$ cat src/rtl/reg_writeback.sv
// Write-back stage: buffers ALU/memory results in a small FIFO and issues one register write per cycle.
// Optional WB_BYPASS_EN adds a combinational forwarding port that looks up queued or staged data.
module reg_writeback #(
    parameter int DEPTH = 2,
    parameter int DW    = 4,
    parameter int AW    = 4
) (
    input  logic              clk,
    input  logic              rst,
    input  logic              in_valid,
    output logic              in_ready,
    input  logic              in_we,
    input  logic [AW-1:0]     in_wr,
    input  logic [DW-1:0]     in_data,
    input  logic              in_overflow,
    input  logic              rf_hold,
    input  logic              flush,
    output logic              RegWrite,
    output logic [AW-1:0]     Wr,
    output logic [DW-1:0]     Write_data,
    output logic [2**AW-1:0]  busy,
    output logic              ovf_sticky,
`ifdef WB_BYPASS_EN
    output logic [7:0]        drop_cnt,
    input  logic [AW-1:0]     byp_addr,
    output logic              byp_hit,
    output logic [DW-1:0]     byp_data
`else
    output logic [7:0]        drop_cnt
`endif
);

    localparam int PW = (DEPTH > 1) ? $clog2(DEPTH) : 1;
    localparam logic [PW:0] FullCount = (PW+1)'(DEPTH);

    logic [AW-1:0] memAddr_q [DEPTH];
    logic [DW-1:0] memData_q [DEPTH];

    logic [PW-1:0] head_q, head_d, tail_q, tail_d;
    logic [PW:0]   count_q, count_d;
    logic          regWrite_q, regWrite_d;
    logic [AW-1:0] wr_q, wr_d;
    logic [DW-1:0] writeData_q, writeData_d;
    logic          ovfSticky_q, ovfSticky_d;
    logic [7:0]    dropCnt_q, dropCnt_d;

    logic full, empty, accept, doPush, doPop;
    logic [2**AW-1:0] busyV;

    assign full     = (count_q == FullCount);
    assign empty    = (count_q == '0);
    assign in_ready = !full && rst && !flush;
    assign accept   = in_valid && in_ready;
    assign doPush   = accept && !in_overflow && in_we && (in_wr != '0);
    assign doPop    = !empty && !rf_hold && !flush;

    always_comb begin
        head_d      = head_q;
        tail_d      = tail_q;
        count_d     = count_q;
        regWrite_d  = 1'b0;
        wr_d        = wr_q;
        writeData_d = writeData_q;
        ovfSticky_d = ovfSticky_q;
        dropCnt_d   = dropCnt_q;
        if (flush) begin
            head_d  = '0;
            tail_d  = '0;
            count_d = '0;
        end else begin
            if (doPop) begin
                regWrite_d  = 1'b1;
                wr_d        = memAddr_q[head_q];
                writeData_d = memData_q[head_q];
                head_d      = head_q + PW'(1);
            end
            if (doPush) begin
                tail_d = tail_q + PW'(1);
            end
            case ({doPush, doPop})
                2'b10:   count_d = count_q + (PW+1)'(1);
                2'b01:   count_d = count_q - (PW+1)'(1);
                default: count_d = count_q;
            endcase
            // Overflow drops are counted only when the handshake actually completes.
            if (accept && in_overflow) begin
                ovfSticky_d = 1'b1;
                if (dropCnt_q != 8'hFF) begin
                    dropCnt_d = dropCnt_q + 8'd1;
                end
            end
        end
    end

    always_ff @(posedge clk) begin
        if (!rst) begin
            head_q      <= '0;
            tail_q      <= '0;
            count_q     <= '0;
            regWrite_q  <= 1'b0;
            wr_q        <= '0;
            writeData_q <= '0;
            ovfSticky_q <= 1'b0;
            dropCnt_q   <= '0;
        end else begin
            head_q      <= head_d;
            tail_q      <= tail_d;
            count_q     <= count_d;
            regWrite_q  <= regWrite_d;
            wr_q        <= wr_d;
            writeData_q <= writeData_d;
            ovfSticky_q <= ovfSticky_d;
            dropCnt_q   <= dropCnt_d;
        end
    end

    always_ff @(posedge clk) begin
        if (doPush) begin
            memAddr_q[tail_q] <= in_wr;
            memData_q[tail_q] <= in_data;
        end
    end

    always_comb begin
        busyV = '0;
        for (int i = 0; i < DEPTH; i++) begin
            if (i < int'(count_q)) begin
                busyV[memAddr_q[head_q + PW'(i)]] = 1'b1;
            end
        end
        if (regWrite_q) begin
            busyV[wr_q] = 1'b1;
        end
        busyV[0] = 1'b0;
    end

    assign busy       = busyV;
    assign RegWrite   = regWrite_q;
    assign Wr         = wr_q;
    assign Write_data = writeData_q;
    assign ovf_sticky = ovfSticky_q;
    assign drop_cnt   = dropCnt_q;

`ifdef WB_BYPASS_EN
    logic          bypHit;
    logic [DW-1:0] bypData;

    // Scan oldest to youngest so the youngest match overrides; the staged entry is oldest of all.
    always_comb begin
        bypHit  = 1'b0;
        bypData = '0;
        if (byp_addr != '0) begin
            if (regWrite_q && (wr_q == byp_addr)) begin
                bypHit  = 1'b1;
                bypData = writeData_q;
            end
            for (int i = 0; i < DEPTH; i++) begin
                if ((i < int'(count_q)) && (memAddr_q[head_q + PW'(i)] == byp_addr)) begin
                    bypHit  = 1'b1;
                    bypData = memData_q[head_q + PW'(i)];
                end
            end
        end
    end

    assign byp_hit  = bypHit;
    assign byp_data = bypData;
`endif

endmodule

$ cat config.mk
export PLATFORM = ihp-sg13g2
export DESIGN_NAME = reg_writeback
export DESIGN_NICKNAME = d
export VERILOG_FILES = /design/src/rtl/reg_writeback.sv
export SDC_FILE = /design/constraint.sdc
export NUM_CORES = 1
export LEC_CHECK = 0
export BUFFER_PORTS_ARGS = -buffer_cell sg13g2_buf_2
export CORE_MARGIN = 20
export CORE_UTILIZATION = 55
export DETAILED_ROUTE_END_ITERATION = 8
export PLACE_DENSITY_LB_ADDON = 0.08
export SLEW_MARGIN = 5
export SYNTH_ARGS = -nofsm -noshare
export SYNTH_HDL_FRONTEND = slang
export SYNTH_SLANG_ARGS = --single-unit
$ cat constraint.sdc
create_clock -name clk -period 1.2 [get_ports clk]
set_input_delay 0.12 -clock clk [delete_from_list [all_inputs] [get_ports clk]]
set_output_delay 0.12 -clock clk [all_outputs]
set_load 0.02 [all_outputs]
After elaboration in Yosys (flattened, before gate mapping)
Memories as Yosys holds them, arrays and structs flattened. A register that Yosys moved wholly into a read port is not among the register bits. Index checks and enable logic that the tools add are counted.

Add/sub/neg operators: 5. $mul: 0. Div/mod/pow operators: 0. Order comparisons: 8. Equal/unequal tests: 4. Shift operators: 0. Muxes and demuxes: 15. Bitwise gates (word level): 4. Reduce and logical (&&, ||, !) cells: 25.

Operators by type and width (number): 16-bit two-way mux (3); 16-bit OR (2); 4-bit by 5-bit less-than comparator with 1-bit output (second input constant) (3); 1-bit demux with 4-bit select (3); 4-bit by 1-bit greater-or-equal comparator with 1-bit output (second input constant) (3); 1-bit logical AND (12); 8-bit by 1-bit adder with 8-bit output (second input constant) (1); 1-bit two-way mux (8); 8-bit inequality test (second input constant) (1); 1-bit zero test (6); 2-bit == test (second input constant) (2); 1-bit by 2-bit less-than comparator with 1-bit output (first input constant) (2); 2-bit one-hot mux with 2 select lines (1); 2-bit AND reduction (2); 4-bit nonzero test (1); 3-bit AND reduction (1); 1-bit adder (second input constant) (2); 2-bit by 1-bit adder with 2-bit output (second input constant) (1); 2-bit by 1-bit == test with 1-bit output (second input constant) (1); 2-bit zero test (1); 1-bit NOT (2); 2-bit nonzero test (1); 2-bit OR reduction (1); 2-bit by 1-bit subtractor with 2-bit output (second input constant) (1).

Register bits: 18. Latch bits: 0. Memory bits (writable): 16. Memory bits (read-only): 0. Input bits: 15. Output and inout bits: 35. Word-level logic and storage cells: 70. Memories kept: 2.

Memory list: memAddr_q (depth 2, width 4, rd ports 2, clocked after memory_dff 1, write ports 1, RTL line 36) `logic [AW-1:0] memAddr_q [DEPTH];`; memData_q (depth 2, width 4, rd ports 1, clocked after memory_dff 1, write ports 1, RTL line 37) `logic [DW-1:0] memData_q [DEPTH];`.

Longest topological paths before layout
Gate-level depths: netlist of run 1.

Word-level depth: 10. Gate-level depth with buffers: 5. Mapped depth without buffers: 4.

Worst setup path after synthesis of run 1
No wires, ideal clock.

Path type: register -> register. Start point: register dropCnt_q[2] (netlist: drop_cnt[2]). End point: register dropCnt_q[6] (netlist: drop_cnt[6]). Setup time: 118 ps. Data arrival time: 915 ps. Required time: 1082 ps. Path slack: 167 ps. Stages on the path, launching flop included: 5. Buffers on the path: 0. Clock period less this slack: 1033 ps. Cell sequence: dfrbpq_1 -> nand4_1 -> nor4_2 -> a21o_1 -> and3_1.

Word-level cells in the longest chain between the ends: 2. Elaborated cells on any way between the ends: 3. Classes of those cells: add/sub: 1; eq/ne: 1; reduce/logical: 1.

Ends and longest elaborated chain: start, declared (RTL line 45) `logic [7:0] dropCnt_q, dropCnt_d;`; start signal, assigned (RTL line 113) `dropCnt_q <= dropCnt_d;`; branches (longest 2 deep; another with 8-bit by 1-bit adder with 8-bit output).

Parallel ways; which one is timed is not known. A chain may end at the register's enable or synchronous reset.

==> report_table.html, run 1 <==
<table>
<tr><th>Metric</th><th>Value</th></tr>
<tr><th colspan="2">Status</th></tr>
<tr><td>Status</td><td>complete, but fails checks</td></tr>
<tr><td>Violations in the final reports</td><td>negative setup slack</td></tr>
<tr><th colspan="2">Global routing</th></tr>
<tr><td>Most used routing layer in global routing</td><td>Metal2</td></tr>
<tr><td>Total global-route track usage</td><td>0.07301</td></tr>
<tr><td>Grt Metal4 use</td><td>0</td></tr>
<tr><td>Number of antenna violations at the first check in global routing</td><td>0</td></tr>
<tr><td>Metal2 Track Usage GR</td><td>0.1917</td></tr>
<tr><td>Wire length of the first global-routing pass</td><td>13.23 mm</td></tr>
<tr><td>Grt Metal3 use</td><td>0.1101</td></tr>
<tr><td>Largest net degree at the start of global routing</td><td>9</td></tr>
<tr><td>Aggregate global routing overflow</td><td>0</td></tr>
<tr><td>Number of global-route vias before repair</td><td>2164</td></tr>
<tr><th colspan="2">Power and ir drop</th></tr>
<tr><td>Part of the total power dissipated in sequential elements</td><td>0.683</td></tr>
<tr><td>Peak supply drop</td><td>6.397 mV</td></tr>
<tr><td>Combinational share of power</td><td>0.116</td></tr>
<tr><td>Internal power of the cells</td><td>2.304 mW</td></tr>
<tr><td>Power per Cell Area</td><td>517.0 nW/µm²</td></tr>
<tr><td>Clock share of power</td><td>0.201</td></tr>
<tr><td>Switch Pwr</td><td>500.6 µW</td></tr>
<tr><td>Switching share of power</td><td>0.1785</td></tr>
<tr><td>Leakage power total</td><td>145.1 nW</td></tr>
<tr><th colspan="2">Detailed routing</th></tr>
<tr><td>Routed wirelength normalized by instance count</td><td>22.93 µm</td></tr>
<tr><td>Number of remaining DRC errors</td><td>0</td></tr>
<tr><td>Initial DRT Pass Iterations</td><td>4</td></tr>
<tr><td>Final Routed Wirelength</td><td>8.964 mm</td></tr>
<tr><td>Antenna-violating nets left</td><td>0</td></tr>
<tr><td>Via density per instance</td><td>5.742</td></tr>
<tr><td>Via total after detailed routing</td><td>2245</td></tr>
<tr><td>Detailed router's first-iteration violation count</td><td>121</td></tr>
<tr><th colspan="2">Logic synthesis</th></tr>
<tr><td>Main area contributors after synthesis</td><td>sg13g2_dfrbpq_1 (44%), sg13g2_mux2_1 (12%), sg13g2_nand2b_1 (4.8%)</td></tr>
<tr><td>Combined area of all synthesized cells</td><td>4351 µm²</td></tr>
<tr><td>Cell count after synthesis</td><td>273</td></tr>
<tr><td>Simple-gate share of the synthesized area</td><td>0.3186</td></tr>
<tr><td>Post-synthesis sequential element count</td><td>39</td></tr>
<tr><td>Parity-gate share of the synthesized area counting xor and xnor cells</td><td>0.003336</td></tr>
<tr><td>Post-synthesis cell type with the largest combined area</td><td>sg13g2_dfrbpq_1</td></tr>
<tr><td>Post-synthesis average cell area</td><td>15.94 µm²</td></tr>
<tr><td>Compound-gate portion of the synthesized area</td><td>0.07916</td></tr>
<tr><td>Mux share of post-synthesis cell area</td><td>0.1209</td></tr>
<tr><td>Warnings, synthesis</td><td>1</td></tr>
<tr><td>Main combinational cell family by area after synthesis</td><td>simple AND/OR/NAND/NOR gates</td></tr>
<tr><td>Synth top area share</td><td>0.4392</td></tr>
<tr><td>Count of distinct cell types in the synthesized netlist</td><td>32</td></tr>
<tr><td>Sequential share of the synthesized area</td><td>0.4392</td></tr>
<tr><th colspan="2">STA</th></tr>
<tr><td>Worst clock skew</td><td>0.003646 ns</td></tr>
<tr><td>Number of hold violations in the final report</td><td>0</td></tr>
<tr><td>Setup Total Neg Slack</td><td>-0.02156 ns</td></tr>
<tr><td>Worst slack on hold paths</td><td>0.07421 ns</td></tr>
<tr><td>Fin. max-slew vios</td><td>0</td></tr>
<tr><td>Transition time at the pin with the least slew margin</td><td>0.3013 ns</td></tr>
<tr><td>Final min period</td><td>1.215 ns</td></tr>
<tr><td>Unrepaired setup endpoints after global routing</td><td>yes</td></tr>
<tr><td>Max transition margin</td><td>0.8799</td></tr>
<tr><td>Part of the cycle the worst path needs</td><td>1.013</td></tr>
<tr><td>Pins over their fanout limit</td><td>0</td></tr>
<tr><td>Worst Setup Slack, final</td><td>-0.01542 ns</td></tr>
<tr><td>Top achievable clock speed</td><td>822.8 MHz</td></tr>
<tr><td>Final-report setup violation count</td><td>3</td></tr>
<tr><th colspan="2">Placed design</th></tr>
<tr><td>Placer Congestion</td><td>0.5270</td></tr>
<tr><td>Number of port buffers</td><td>48</td></tr>
<tr><td>HPWL after detailed placement</td><td>7.003 mm</td></tr>
<tr><th colspan="2">Worst setup path</th></tr>
<tr><td>Required arrival time at the worst endpoint</td><td>1.08 ns</td></tr>
<tr><td>Worst setup path class</td><td>reg -&gt; out</td></tr>
<tr><td>Setup crit end kind</td><td>primary output</td></tr>
<tr><td>Startpoint class of the critical path</td><td>flop</td></tr>
<tr><td>Arrival @ worst endpoint</td><td>1.10 ns</td></tr>
<tr><td>Largest fanout of any net on the critical path</td><td>8</td></tr>
<tr><td>Launch point of the worst reg-to-reg path</td><td>count_q[1]</td></tr>
<tr><th colspan="2">Die</th></tr>
<tr><td># IOs</td><td>50</td></tr>
<tr><td>Die height</td><td>128.9 µm</td></tr>
<tr><td>Floorplan core area</td><td>7345 µm²</td></tr>
<tr><td>Row Count</td><td>22</td></tr>
<tr><td>Die outline width</td><td>128.9 µm</td></tr>
<tr><td>Total Die Area</td><td>16630 µm²</td></tr>
<tr><td>Number of tap cells inserted</td><td>0</td></tr>
<tr><td>Starting utilization of the core area</td><td>0.5924</td></tr>
<tr><th colspan="2">Worst hold path</th></tr>
<tr><td>Hold Crit Start</td><td>rf_hold</td></tr>
<tr><td>Path type of the worst min-delay path</td><td>in -&gt; reg</td></tr>
<tr><th colspan="2">Clocking</th></tr>
<tr><td>Maximum level of the CTS H-tree</td><td>3</td></tr>
<tr><td>Max Root-Sink Buffers</td><td>2</td></tr>
<tr><td>Clock slew seen by the registers of the worst setup and hold paths</td><td>0.04 ns</td></tr>
<tr><td>Number of clock sinks</td><td>39</td></tr>
<tr><td>Number of buffers added by the clock tree synthesis step</td><td>9</td></tr>
<tr><td>Clock insertion delay at the later pin of the skew report</td><td>0.22 ns</td></tr>
<tr><td>Root buffer cell</td><td>sg13g2_buf_4</td></tr>
<tr><td>TritonCTS clock tree</td><td>done</td></tr>
<tr><th colspan="2">Final layout</th></tr>
<tr><td>Post-layout nets</td><td>407</td></tr>
<tr><td>Relative area change from synthesis to final layout</td><td>24.69%</td></tr>
<tr><td>Filler cell count in the final layout</td><td>360</td></tr>
<tr><td># diodes</td><td>0</td></tr>
<tr><td>Fraction of final layout cells sized beyond drive strength 1</td><td>0.2404</td></tr>
<tr><th colspan="2">Job</th></tr>
<tr><td>Max-Cap Viols</td><td>0</td></tr>
</table>
[routing by layer]
metal   routed length (µm)  vias up
Metal4                 352        0
Metal2                5018      987
Metal1                   -     1186
Metal5                   0        -
Metal3                3592       72
[cell families after synthesis]
group | after synthesis
buf+inv | 18
compound gates | 35
flops | 39
mux | 29
simple gates | 149
other cells | 2
xor+xnor | 1
[path summary, 6_finish.rpt]
kind | end | slack (ns) | cells past startpoint
max | busy[9] | -0.02 | 7
min | RegWrite | 0.07 | 2
max reg2reg | memAddr_q[0][0] | 0.14 | 6
min reg2reg | drop_cnt[3] | 0.32 | 2
[critical path: stages, from the launching register on]
cell             delay [ns]
sg13g2_dfrbpq_2        0.20
sg13g2_buf_2           0.13
sg13g2_nand3b_1        0.11
sg13g2_o21ai_1         0.06
sg13g2_buf_2           0.11
sg13g2_nand3b_1        0.10
sg13g2_nand3_1         0.06
sg13g2_buf_2           0.11
[through the flow]
step	setup WS [ns]	util	std cells	instance area, µm²	power, mW
after floorplan	0.1675	-	311	4627	2.111
after global placement	0.01800	0.6959	369	5111	2.202
after detailed placement	-0.01425	0.6959	369	5111	2.206
after CTS	-0.01419	0.7268	385	5338	2.786
after global routing	-0.1032	0.7386	391	5425	2.902
final	-0.01542	0.7386	391	5425	2.805
[power groups by stage]
stage | combinational (mW) | sequential [mW] | clock [mW]
floorplan | 0.198 | 1.91 | 0
global placement | 0.272 | 1.93 | 0
detailed placement | 0.279 | 1.93 | 0
CTS | 0.309 | 1.91 | 0.568
global route | 0.355 | 1.92 | 0.626
finish | 0.325 | 1.92 | 0.563
[cell type report]
class | count | area, µm² | share of cell area
Multi-Input combinational cell | 214 | 2304 | 0.4247
Sequential cell | 39 | 1932 | 0.3562
Timing Repair Buffer | 79 | 713.1 | 0.1314
Tie cell | 40 | 290.3 | 0.05351
Clock buffer | 9 | 130.6 | 0.02408
Inverter | 9 | 48.99 | 0.009030
Clock inverter | 1 | 5.443 | 0.001003
[state kept, by name, indices dropped and copies added, names as in the netlist, named ones only]
signal / count
RegWrite: 1
Wr: 4
drop_cnt: 8
memData_q: 8
memAddr_q: 8
head_q: 1
Write_data: 4
tail_q: 1
ovf_sticky: 1
count_q: 2
[synth_stat cells]
library cell	instances
sg13g2_dfrbpq_1	39
sg13g2_mux2_1	29
sg13g2_nand2b_1	23
sg13g2_nor3_1	23
sg13g2_nand2_1	22
sg13g2_nand3_1	20
sg13g2_nor2_1	18
sg13g2_a21oi_1	12
sg13g2_o21ai_1	11
sg13g2_a22oi_1	9
sg13g2_inv_1	9
sg13g2_nor2b_1	9
sg13g2_nand3b_1	8
sg13g2_buf_1	6
sg13g2_and2_1	4
sg13g2_and3_1	4
sg13g2_a21o_1	3
sg13g2_nor4_1	3
sg13g2_or2_1	3
sg13g2_and4_1	2
sg13g2_buf_8	2
sg13g2_nand4_1	2
sg13g2_nor2_2	2
sg13g2_nor3_2	2
sg13g2_buf_4	1
sg13g2_nand2b_2	1
sg13g2_nor2b_2	1
sg13g2_nor4_2	1
sg13g2_or3_1	1
sg13g2_tiehi	1
sg13g2_tielo	1
sg13g2_xnor2_1	1
[what timing repair did]
action,CTS,global route
setup buffers,6,6
endpoints found under the setup margin,15,23
resized for setup,17,9
pin swaps,5,17
hold buffers,0,0
cloned,0,0
[cell usage in the layout (no fill, tap or decap), types with 10 or more instances in the layout]
cell and count:
sg13g2_a21oi_1 11, sg13g2_buf_1 21, sg13g2_buf_2 55, sg13g2_buf_4 10
sg13g2_dfrbpq_1 27, sg13g2_dfrbpq_2 12, sg13g2_inv_1 10, sg13g2_mux2_1 27
sg13g2_nand2_1 22, sg13g2_nand2b_1 23, sg13g2_nand3_1 20, sg13g2_nor2_1 17
sg13g2_nor3_1 21, sg13g2_o21ai_1 11, sg13g2_tiehi 39
Note: power is estimated with default switching activity, not from simulation.
==> inputs of run 2 (changes only) <==
--- a/config.mk
+++ b/config.mk
@@ -6,7 +6,6 @@
 export NUM_CORES = 1
 export LEC_CHECK = 0
 export BUFFER_PORTS_ARGS = -buffer_cell sg13g2_buf_2
-export CORE_MARGIN = 20
 export CORE_UTILIZATION = 55
 export DETAILED_ROUTE_END_ITERATION = 8
 export PLACE_DENSITY_LB_ADDON = 0.08
==> constraint.sdc (replaced) <==
create_clock -name clk -period 1.2 [get_ports clk]
set_input_delay 0.24 -clock clk [delete_from_list [all_inputs] [get_ports clk]]
set_output_delay 0.24 -clock clk [all_outputs]
set_load 0.02 [all_outputs]
==> report_table.html, run 2 (same netlist as run 1, synthesis figures left out) <==
<table>
<tr><th>Metric</th><th>Value</th></tr>
<tr><th colspan="2">STA</th></tr>
<tr><td>Final-report setup violation count</td><td>15</td></tr>
<tr><td>Unrepaired setup endpoints after global routing</td><td>yes</td></tr>
<tr><td>Worst Setup Slack, final</td><td>-0.1325 ns</td></tr>
<tr><td>Max transition margin</td><td>0.8955</td></tr>
<tr><td>Final min period</td><td>1.332 ns</td></tr>
<tr><td>Top achievable clock speed</td><td>750.5 MHz</td></tr>
<tr><td>Part of the cycle the worst path needs</td><td>1.110</td></tr>
<tr><td>Pins over their fanout limit</td><td>0</td></tr>
<tr><td>Number of hold violations in the final report</td><td>0</td></tr>
<tr><td>Worst clock skew</td><td>0.004070 ns</td></tr>
<tr><td>Transition time at the pin with the least slew margin</td><td>0.2620 ns</td></tr>
<tr><td>Fin. max-slew vios</td><td>0</td></tr>
<tr><th colspan="2">Clocking</th></tr>
<tr><td>Number of clock sinks</td><td>39</td></tr>
<tr><td>Clock slew seen by the registers of the worst setup and hold paths</td><td>0.04 ns</td></tr>
<tr><td>Number of buffers added by the clock tree synthesis step</td><td>9</td></tr>
<tr><td>TritonCTS clock tree</td><td>done</td></tr>
<tr><td>Max Root-Sink Buffers</td><td>2</td></tr>
<tr><td>Maximum level of the CTS H-tree</td><td>3</td></tr>
<tr><td>Clock insertion delay at the later pin of the skew report</td><td>0.22 ns</td></tr>
<tr><td>Root buffer cell</td><td>sg13g2_buf_4</td></tr>
<tr><td>Hold buffers post-CTS</td><td>0</td></tr>
<tr><th colspan="2">Detailed routing</th></tr>
<tr><td>Routed wirelength normalized by instance count</td><td>21.45 µm</td></tr>
<tr><td>Via density per instance</td><td>5.691</td></tr>
<tr><td>Antenna-violating nets left</td><td>0</td></tr>
<tr><td>Via total after detailed routing</td><td>2248</td></tr>
<tr><td>Metal3 layer wire length in the routed design</td><td>3.407 mm</td></tr>
<tr><td>Final Routed Wirelength</td><td>8.472 mm</td></tr>
<tr><td>Detailed router's first-iteration violation count</td><td>114</td></tr>
<tr><td>Initial DRT Pass Iterations</td><td>4</td></tr>
<tr><td>Metal2 WL</td><td>4.783 mm</td></tr>
<tr><td>Number of remaining DRC errors</td><td>0</td></tr>
<tr><td>Metal4 wire length</td><td>281 µm</td></tr>
<tr><th colspan="2">Global routing</th></tr>
<tr><td>Number of global-route vias before repair</td><td>2197</td></tr>
<tr><td>Total global-route track usage</td><td>0.07485</td></tr>
<tr><td>Wire length of the first global-routing pass</td><td>13.31 mm</td></tr>
<tr><td>Number of antenna violations at the first check in global routing</td><td>0</td></tr>
<tr><td>Largest net degree at the start of global routing</td><td>9</td></tr>
<tr><td>Aggregate global routing overflow</td><td>0</td></tr>
<tr><th colspan="2">Worst setup path</th></tr>
<tr><td>Cell depth of the worst setup path</td><td>8</td></tr>
<tr><td>Startpoint class of the critical path</td><td>flop</td></tr>
<tr><td>Setup slack of the worst register-to-register path</td><td>0.12 ns</td></tr>
<tr><td>Required arrival time at the worst endpoint</td><td>0.96 ns</td></tr>
<tr><td>Launch point of the worst reg-to-reg path</td><td>count_q[1]</td></tr>
<tr><td>End of the worst register-to-register path</td><td>drop_cnt[6]</td></tr>
<tr><td>Worst r2r path cells</td><td>5</td></tr>
<tr><td>Buf+Inv Stages, Crit Path</td><td>4</td></tr>
<tr><td>Largest fanout of any net on the critical path</td><td>8</td></tr>
<tr><td>Cell repeated most along the worst path</td><td>sg13g2_buf_2</td></tr>
<tr><td>Arrival @ worst endpoint</td><td>1.09 ns</td></tr>
<tr><td>Worst setup path class</td><td>reg -&gt; out</td></tr>
<tr><td>Crit path max-delay family</td><td>buffers and inverters</td></tr>
<tr><td>Largest incremental delay on the critical path</td><td>0.20 ns</td></tr>
<tr><td>Cell at the slowest stage of the critical path</td><td>sg13g2_dfrbpq_2</td></tr>
<tr><td>Cell-by-cell listing of the critical path</td><td>buf_2 &gt; buf_8 &gt; nand3b_1 &gt; o21ai_1 &gt; buf_2 &gt; nand3b_1 &gt; nand3_1 &gt; buf_2</td></tr>
<tr><td>Setup crit end</td><td>busy[9]</td></tr>
<tr><td>Setup crit end kind</td><td>primary output</td></tr>
<tr><th colspan="2">Power and ir drop</th></tr>
<tr><td>Peak supply drop</td><td>5.627 mV</td></tr>
<tr><td>Power per Cell Area</td><td>509.3 nW/µm²</td></tr>
<tr><td>Leakage power total</td><td>166.2 nW</td></tr>
<tr><th colspan="2">Final layout</th></tr>
<tr><td>Filler cell count in the final layout</td><td>379</td></tr>
<tr><td>Share of the core filled with cells</td><td>0.7112</td></tr>
<tr><td>Fraction of final layout cells sized beyond drive strength 1</td><td>0.2354</td></tr>
<tr><td># diodes</td><td>0</td></tr>
<tr><td>Relative area change from synthesis to final layout</td><td>25.52%</td></tr>
<tr><td>Number of non-filler instances in the completed layout</td><td>395</td></tr>
<tr><td>Leading cell type in the layout, fill and taps excluded</td><td>sg13g2_buf_2</td></tr>
<tr><td>Most frequent cells in the layout</td><td>sg13g2_buf_2 (56), sg13g2_tiehi (39), sg13g2_dfrbpq_1 (30), sg13g2_mux2_1 (26), sg13g2_buf_1 (24)</td></tr>
<tr><td>Post-layout nets</td><td>411</td></tr>
<tr><th colspan="2">Status</th></tr>
<tr><td>Status</td><td>complete, but fails checks</td></tr>
<tr><td>Violations in the final reports</td><td>negative setup slack</td></tr>
<tr><th colspan="2">Placed design</th></tr>
<tr><td>Cell count after placement</td><td>371</td></tr>
<tr><td>Number of port buffers</td><td>48</td></tr>
<tr><td>Placer Congestion</td><td>0.4864</td></tr>
<tr><td>HPWL after detailed placement</td><td>6.645 mm</td></tr>
<tr><th colspan="2">Die</th></tr>
<tr><td>Die height</td><td>123.9 µm</td></tr>
<tr><td>Starting utilization of the core area</td><td>0.5666</td></tr>
<tr><td>Die outline width</td><td>123.9 µm</td></tr>
<tr><td>Row Count</td><td>23</td></tr>
<tr><td># IOs</td><td>50</td></tr>
<tr><td>Floorplan core area</td><td>7679 µm²</td></tr>
<tr><td>Total Die Area</td><td>15360 µm²</td></tr>
<tr><td>Number of tap cells inserted</td><td>0</td></tr>
<tr><th colspan="2">Job</th></tr>
<tr><td>Max-Cap Viols</td><td>0</td></tr>
<tr><th colspan="2">Worst hold path</th></tr>
<tr><td>Path type of the worst min-delay path</td><td>in -&gt; reg</td></tr>
<tr><td>Hold Crit Start</td><td>rf_hold</td></tr>
</table>
[run 2: layout make-up]
type                    instances  area, µm²  area share
flip-flops and latches         39       1927      0.3528
tie cells                      40      290.3     0.05316
clock inverters                 1      5.443   0.0009967
repair buffers                 83      753.0      0.1379
multi-input cells             214       2306      0.4223
inverters                       9      48.99    0.008970
clock buffers                   9      130.6     0.02392
[run 2: worst register-to-register path, stage delays in order (launching register included)]
cell	delay, ns
sg13g2_dfrbpq_2	0.20
sg13g2_buf_1	0.09
sg13g2_nor2b_2	0.13
sg13g2_nor4_2	0.27
sg13g2_a21o_1	0.17
sg13g2_and3_1	0.11
[run 2: timing repair]
item                       4_1_cts  5_1_grt
setup endpoints to repair       15       15
pin swaps                       17       12
setup buffers                    8        6
resized for setup               17        5
[run 2: worst min-delay path by stage]
stage / endpoint / slack, ns / depth (start not counted)
after global placement: Write_data[0] / 0.31 / 2
after detailed placement: Write_data[0] / 0.31 / 2
after floorplan: RegWrite / 0.30 / 1
after global routing: RegWrite / 0.19 / 2
after CTS: RegWrite / 0.18 / 2
final: RegWrite / 0.19 / 2
[run 2: layer usage]
| layer | track usage | vias to the layer above | share of wire |
|---|---|---|---|
| Metal4 | 0 | 0 | 0.033 |
| Metal1 | - | 1197 | - |
| Metal5 | 0 | - | 0 |
| Metal3 | 0.1084 | 57 | 0.40 |
| Metal2 | 0.2035 | 994 | 0.56 |
[run 2: power by group]
group	switching [mW]	internal, mW
clock network	0.277	0.277
logic	0.153	0.162
registers	0.0516	1.86
[run 2: stage by stage]
step	worst slack (ns)	total power, mW	TNS [ns]	instance area, µm²	hold slack, ns
after global routing	-0.2182	2.886	-2.805	5461	0.1856
after detailed placement	0.001254	2.201	0	5146	0.3059
after floorplan	0.1186	2.111	0	4627	0.2987
after CTS	-0.1234	2.796	-1.435	5398	0.1766
final	-0.1325	2.781	-1.576	5461	0.1857
after global placement	0.03775	2.197	0	5146	0.3053
==> inputs of run 3 (changes only) <==
--- a/config.mk
+++ b/config.mk
@@ -5,7 +5,9 @@
 export SDC_FILE = /design/constraint.sdc
 export NUM_CORES = 1
 export LEC_CHECK = 0
+export ABC_AREA = 1
 export BUFFER_PORTS_ARGS = -buffer_cell sg13g2_buf_2
+export CORE_MARGIN = 22
 export CORE_UTILIZATION = 55
 export DETAILED_ROUTE_END_ITERATION = 8
 export PLACE_DENSITY_LB_ADDON = 0.08
==> report_table.html, run 3 <==
<table>
<tr><th>Metric</th><th>Value</th></tr>
<tr><th colspan="2">Worst setup path</th></tr>
<tr><td>End of the worst register-to-register path</td><td>Wr[0]</td></tr>
<tr><td>Setup slack of the worst register-to-register path</td><td>-0.15 ns</td></tr>
<tr><td>Startpoint class of the critical path</td><td>flop</td></tr>
<tr><td>Buf+Inv Stages, Crit Path</td><td>2</td></tr>
<tr><td>Largest incremental delay on the critical path</td><td>0.21 ns</td></tr>
<tr><td>Worst setup path class</td><td>reg -&gt; out</td></tr>
<tr><td>Cell-by-cell listing of the critical path</td><td>o21ai_1 &gt; buf_1 &gt; nand2_2 &gt; nor2_2 &gt; nand2_1 &gt; nand3_1 &gt; buf_2</td></tr>
<tr><td>Worst r2r path cells</td><td>12</td></tr>
<tr><td>Crit path max-delay family</td><td>simple AND/OR/NAND/NOR gates</td></tr>
<tr><td>Largest fanout of any net on the critical path</td><td>6</td></tr>
<tr><td>Setup crit end kind</td><td>primary output</td></tr>
<tr><td>Arrival @ worst endpoint</td><td>1.16 ns</td></tr>
<tr><td>Cell at the slowest stage of the critical path</td><td>sg13g2_dfrbpq_2</td></tr>
<tr><td>Required arrival time at the worst endpoint</td><td>0.96 ns</td></tr>
<tr><th colspan="2">Placed design</th></tr>
<tr><td>Number of port buffers</td><td>48</td></tr>
<tr><td>Standard cell area after detailed placement</td><td>4970 µm²</td></tr>
<tr><td>HPWL after detailed placement</td><td>6.586 mm</td></tr>
<tr><td>Placer Congestion</td><td>0.5353</td></tr>
<tr><td>Cell count after placement</td><td>417</td></tr>
<tr><th colspan="2">Clocking</th></tr>
<tr><td>TritonCTS clock tree</td><td>done</td></tr>
<tr><td>Hold buffers post-CTS</td><td>0</td></tr>
<tr><td>Clock slew seen by the registers of the worst setup and hold paths</td><td>0.04 ns</td></tr>
<tr><td>Max Root-Sink Buffers</td><td>2</td></tr>
<tr><td>Root buffer cell</td><td>sg13g2_buf_4</td></tr>
<tr><td>Number of buffers added by the clock tree synthesis step</td><td>9</td></tr>
<tr><td>Number of clock sinks</td><td>39</td></tr>
<tr><td>Clock insertion delay at the later pin of the skew report</td><td>0.23 ns</td></tr>
<tr><td>Maximum level of the CTS H-tree</td><td>3</td></tr>
<tr><th colspan="2">Logic synthesis</th></tr>
<tr><td>Post-synthesis average cell area</td><td>13.11 µm²</td></tr>
<tr><td>Count of distinct cell types in the synthesized netlist</td><td>26</td></tr>
<tr><td>Cell count after synthesis</td><td>320</td></tr>
<tr><td>Post-synthesis sequential element count</td><td>39</td></tr>
<tr><td>Main area contributors after synthesis</td><td>sg13g2_dfrbpq_1 (46%), sg13g2_nand2_1 (12%), sg13g2_nor2_1 (8.5%)</td></tr>
<tr><td>Most frequently used cell type in the post-synthesis netlist</td><td>sg13g2_nand2_1</td></tr>
<tr><td>Post-synthesis cell type with the largest combined area</td><td>sg13g2_dfrbpq_1</td></tr>
<tr><td>Combined area of all synthesized cells</td><td>4195 µm²</td></tr>
<tr><td>Sequential share of the synthesized area</td><td>0.4554</td></tr>
<tr><td>Warnings, synthesis</td><td>1</td></tr>
<tr><td>Synth top cells by count</td><td>sg13g2_nand2_1 (67), sg13g2_nor2_1 (49), sg13g2_dfrbpq_1 (39)</td></tr>
<tr><td>Synth top area share</td><td>0.4554</td></tr>
<tr><td>Main flop type after synthesis</td><td>sg13g2_dfrbpq_1</td></tr>
<tr><th colspan="2">STA</th></tr>
<tr><td>Part of the cycle the worst path needs</td><td>1.168</td></tr>
<tr><td>Unrepaired setup endpoints after global routing</td><td>yes</td></tr>
<tr><td>Number of hold violations in the final report</td><td>0</td></tr>
<tr><td>Worst clock skew</td><td>0.005676 ns</td></tr>
<tr><td>Fin. max-slew vios</td><td>0</td></tr>
<tr><td>Pins over their fanout limit</td><td>0</td></tr>
<tr><td>Worst Setup Slack, final</td><td>-0.2019 ns</td></tr>
<tr><td>Final min period</td><td>1.402 ns</td></tr>
<tr><td>Top achievable clock speed</td><td>713.3 MHz</td></tr>
<tr><td>Transition time at the pin with the least slew margin</td><td>0.2183 ns</td></tr>
<tr><td>Max transition margin</td><td>0.9129</td></tr>
<tr><td>Final-report setup violation count</td><td>16</td></tr>
<tr><th colspan="2">Status</th></tr>
<tr><td>Status</td><td>complete, but fails checks</td></tr>
<tr><td>Violations in the final reports</td><td>negative setup slack</td></tr>
<tr><th colspan="2">Detailed routing</th></tr>
<tr><td>Initial DRT Pass Iterations</td><td>4</td></tr>
<tr><td>Via total after detailed routing</td><td>2406</td></tr>
<tr><td>Detailed router's first-iteration violation count</td><td>160</td></tr>
<tr><td>Antenna-violating nets left</td><td>0</td></tr>
<tr><td>Number of remaining DRC errors</td><td>0</td></tr>
<tr><td>Final Routed Wirelength</td><td>9.077 mm</td></tr>
<tr><td>Routed wirelength normalized by instance count</td><td>20.31 µm</td></tr>
<tr><td>Via density per instance</td><td>5.383</td></tr>
<tr><th colspan="2">Global routing</th></tr>
<tr><td>Number of antenna violations at the first check in global routing</td><td>0</td></tr>
<tr><td>Number of global-route vias before repair</td><td>2366</td></tr>
<tr><td>Largest net degree at the start of global routing</td><td>9</td></tr>
<tr><td>Wire length of the first global-routing pass</td><td>14.22 mm</td></tr>
<tr><td>Aggregate global routing overflow</td><td>0</td></tr>
<tr><td>Total global-route track usage</td><td>0.07319</td></tr>
<tr><th colspan="2">Worst hold path</th></tr>
<tr><td>Hold Crit Start</td><td>in_wr[1]</td></tr>
<tr><td>Worst Hold Endpoint</td><td>memAddr_q[1][1]</td></tr>
<tr><td>Number of cells traversed by the worst hold path</td><td>3</td></tr>
<tr><td>Path type of the worst min-delay path</td><td>in -&gt; reg</td></tr>
<tr><th colspan="2">Die</th></tr>
<tr><td>Total Die Area</td><td>17250 µm²</td></tr>
<tr><td>Number of tap cells inserted</td><td>0</td></tr>
<tr><td>Die height</td><td>131.3 µm</td></tr>
<tr><td>Row Count</td><td>22</td></tr>
<tr><td>Floorplan core area</td><td>7225 µm²</td></tr>
<tr><td>Starting utilization of the core area</td><td>0.5806</td></tr>
<tr><td>Die outline width</td><td>131.3 µm</td></tr>
<tr><td># IOs</td><td>50</td></tr>
<tr><th colspan="2">Power and ir drop</th></tr>
<tr><td>Power per Cell Area</td><td>506.9 nW/µm²</td></tr>
<tr><td>Leakage power total</td><td>136.6 nW</td></tr>
<tr><td>Overall Power</td><td>2.745 mW</td></tr>
<tr><td>Peak supply drop</td><td>3.412 mV</td></tr>
<tr><th colspan="2">Final layout</th></tr>
<tr><td># diodes</td><td>0</td></tr>
<tr><td>Post-layout nets</td><td>463</td></tr>
<tr><td>Number of non-filler instances in the completed layout</td><td>447</td></tr>
<tr><td>Final std cell area, no fill</td><td>5414 µm²</td></tr>
<tr><td>Fraction of final layout cells sized beyond drive strength 1</td><td>0.2685</td></tr>
<tr><td>Most frequent cells in the layout</td><td>sg13g2_nand2_1 (56), sg13g2_buf_2 (56), sg13g2_tiehi (39), sg13g2_dfrbpq_1 (36), sg13g2_nor2_1 (32)</td></tr>
<tr><td>Relative area change from synthesis to final layout</td><td>29.07%</td></tr>
<tr><th colspan="2">Job</th></tr>
<tr><td>Max-Cap Viols</td><td>0</td></tr>
</table>
==> run 3: metrics by stage <==
step | util | worst slack [ns] | hold slack [ns] | TNS, ns
after floorplan | - | 0.1001 | 0.2658 | 0
after global placement | 0.6878 | 0.03521 | 0.2775 | 0
after detailed placement | 0.6878 | 0.01400 | 0.2839 | 0
after CTS | 0.7328 | -0.1329 | 0.1743 | -1.905
after global routing | 0.7494 | -0.2726 | 0.1673 | -3.951
final | 0.7494 | -0.2019 | 0.1844 | -2.783
==> run 3: worst reg2reg max path, stage delays in order (launching register included) <==
cell             delay, ns
sg13g2_dfrbpq_2       0.21
sg13g2_o21ai_1        0.17
sg13g2_buf_1          0.12
sg13g2_buf_1          0.07
sg13g2_buf_1          0.09
sg13g2_buf_1          0.08
sg13g2_buf_1          0.06
sg13g2_buf_1          0.06
sg13g2_buf_1          0.07
sg13g2_buf_1          0.07
sg13g2_buf_1          0.07
sg13g2_o21ai_1        0.06
sg13g2_a21oi_1        0.08
==> run 3: cells by family (layout without fill, tap and decap cells) <==
family          Yosys count  after routing  share of synthesized area
xor+xnor                  2              2                   0.006920
flops                    39             39                     0.4554
buf+inv                  47            136                    0.07526
other cells               2             40                   0.003460
compound gates           53             53                     0.1163
simple gates            177            177                     0.3426
==> run 3: routing by layer <==
metal	routed length [µm]	global-route usage	share of wire
Metal5	0	0	0
Metal4	362	0.0005369	0.040
Metal3	3587	0.1036	0.40
Metal2	5127	0.2008	0.56
==> run 3: worst max path at each step <==
stage                     slack [ns]  depth (start not counted)         endpoint
final                          -0.20                          7         busy[15]
after global routing           -0.27                          8          busy[1]
after CTS                      -0.13                          8         busy[13]
after detailed placement        0.01                          9  memData_q[1][3]
after global placement          0.04                          9  memData_q[1][2]
after floorplan                 0.10                          7         busy[10]
==> run 3: area by class of cell <==
type	count	area (µm²)
clock buffers	9	130.6
clock inverters	1	5.443
fillers	363	1811
inverters	38	221.4
multi-input cells	232	2094
flip-flops and latches	39	1916
tie cells	40	290.3
repair buffers	88	756.6
==> run 3: power breakdown <==
part / internal, mW / switching [mW] / total, mW
combinational: 0.126 / 0.180 / 0.306
clock: 0.277 / 0.287 / 0.564
sequential: 1.84 / 0.0302 / 1.87
total: 2.25 / 0.498 / 2.74
==> run 3: timing repair <==
action | CTS | global route
gates cloned | 0 | 0
hold endpoints to repair | 0 | 0
resized for setup | 26 | 22
setup buffers | 14 | 8
pin swaps | 15 | 20
endpoints found under the setup margin | 15 | 19
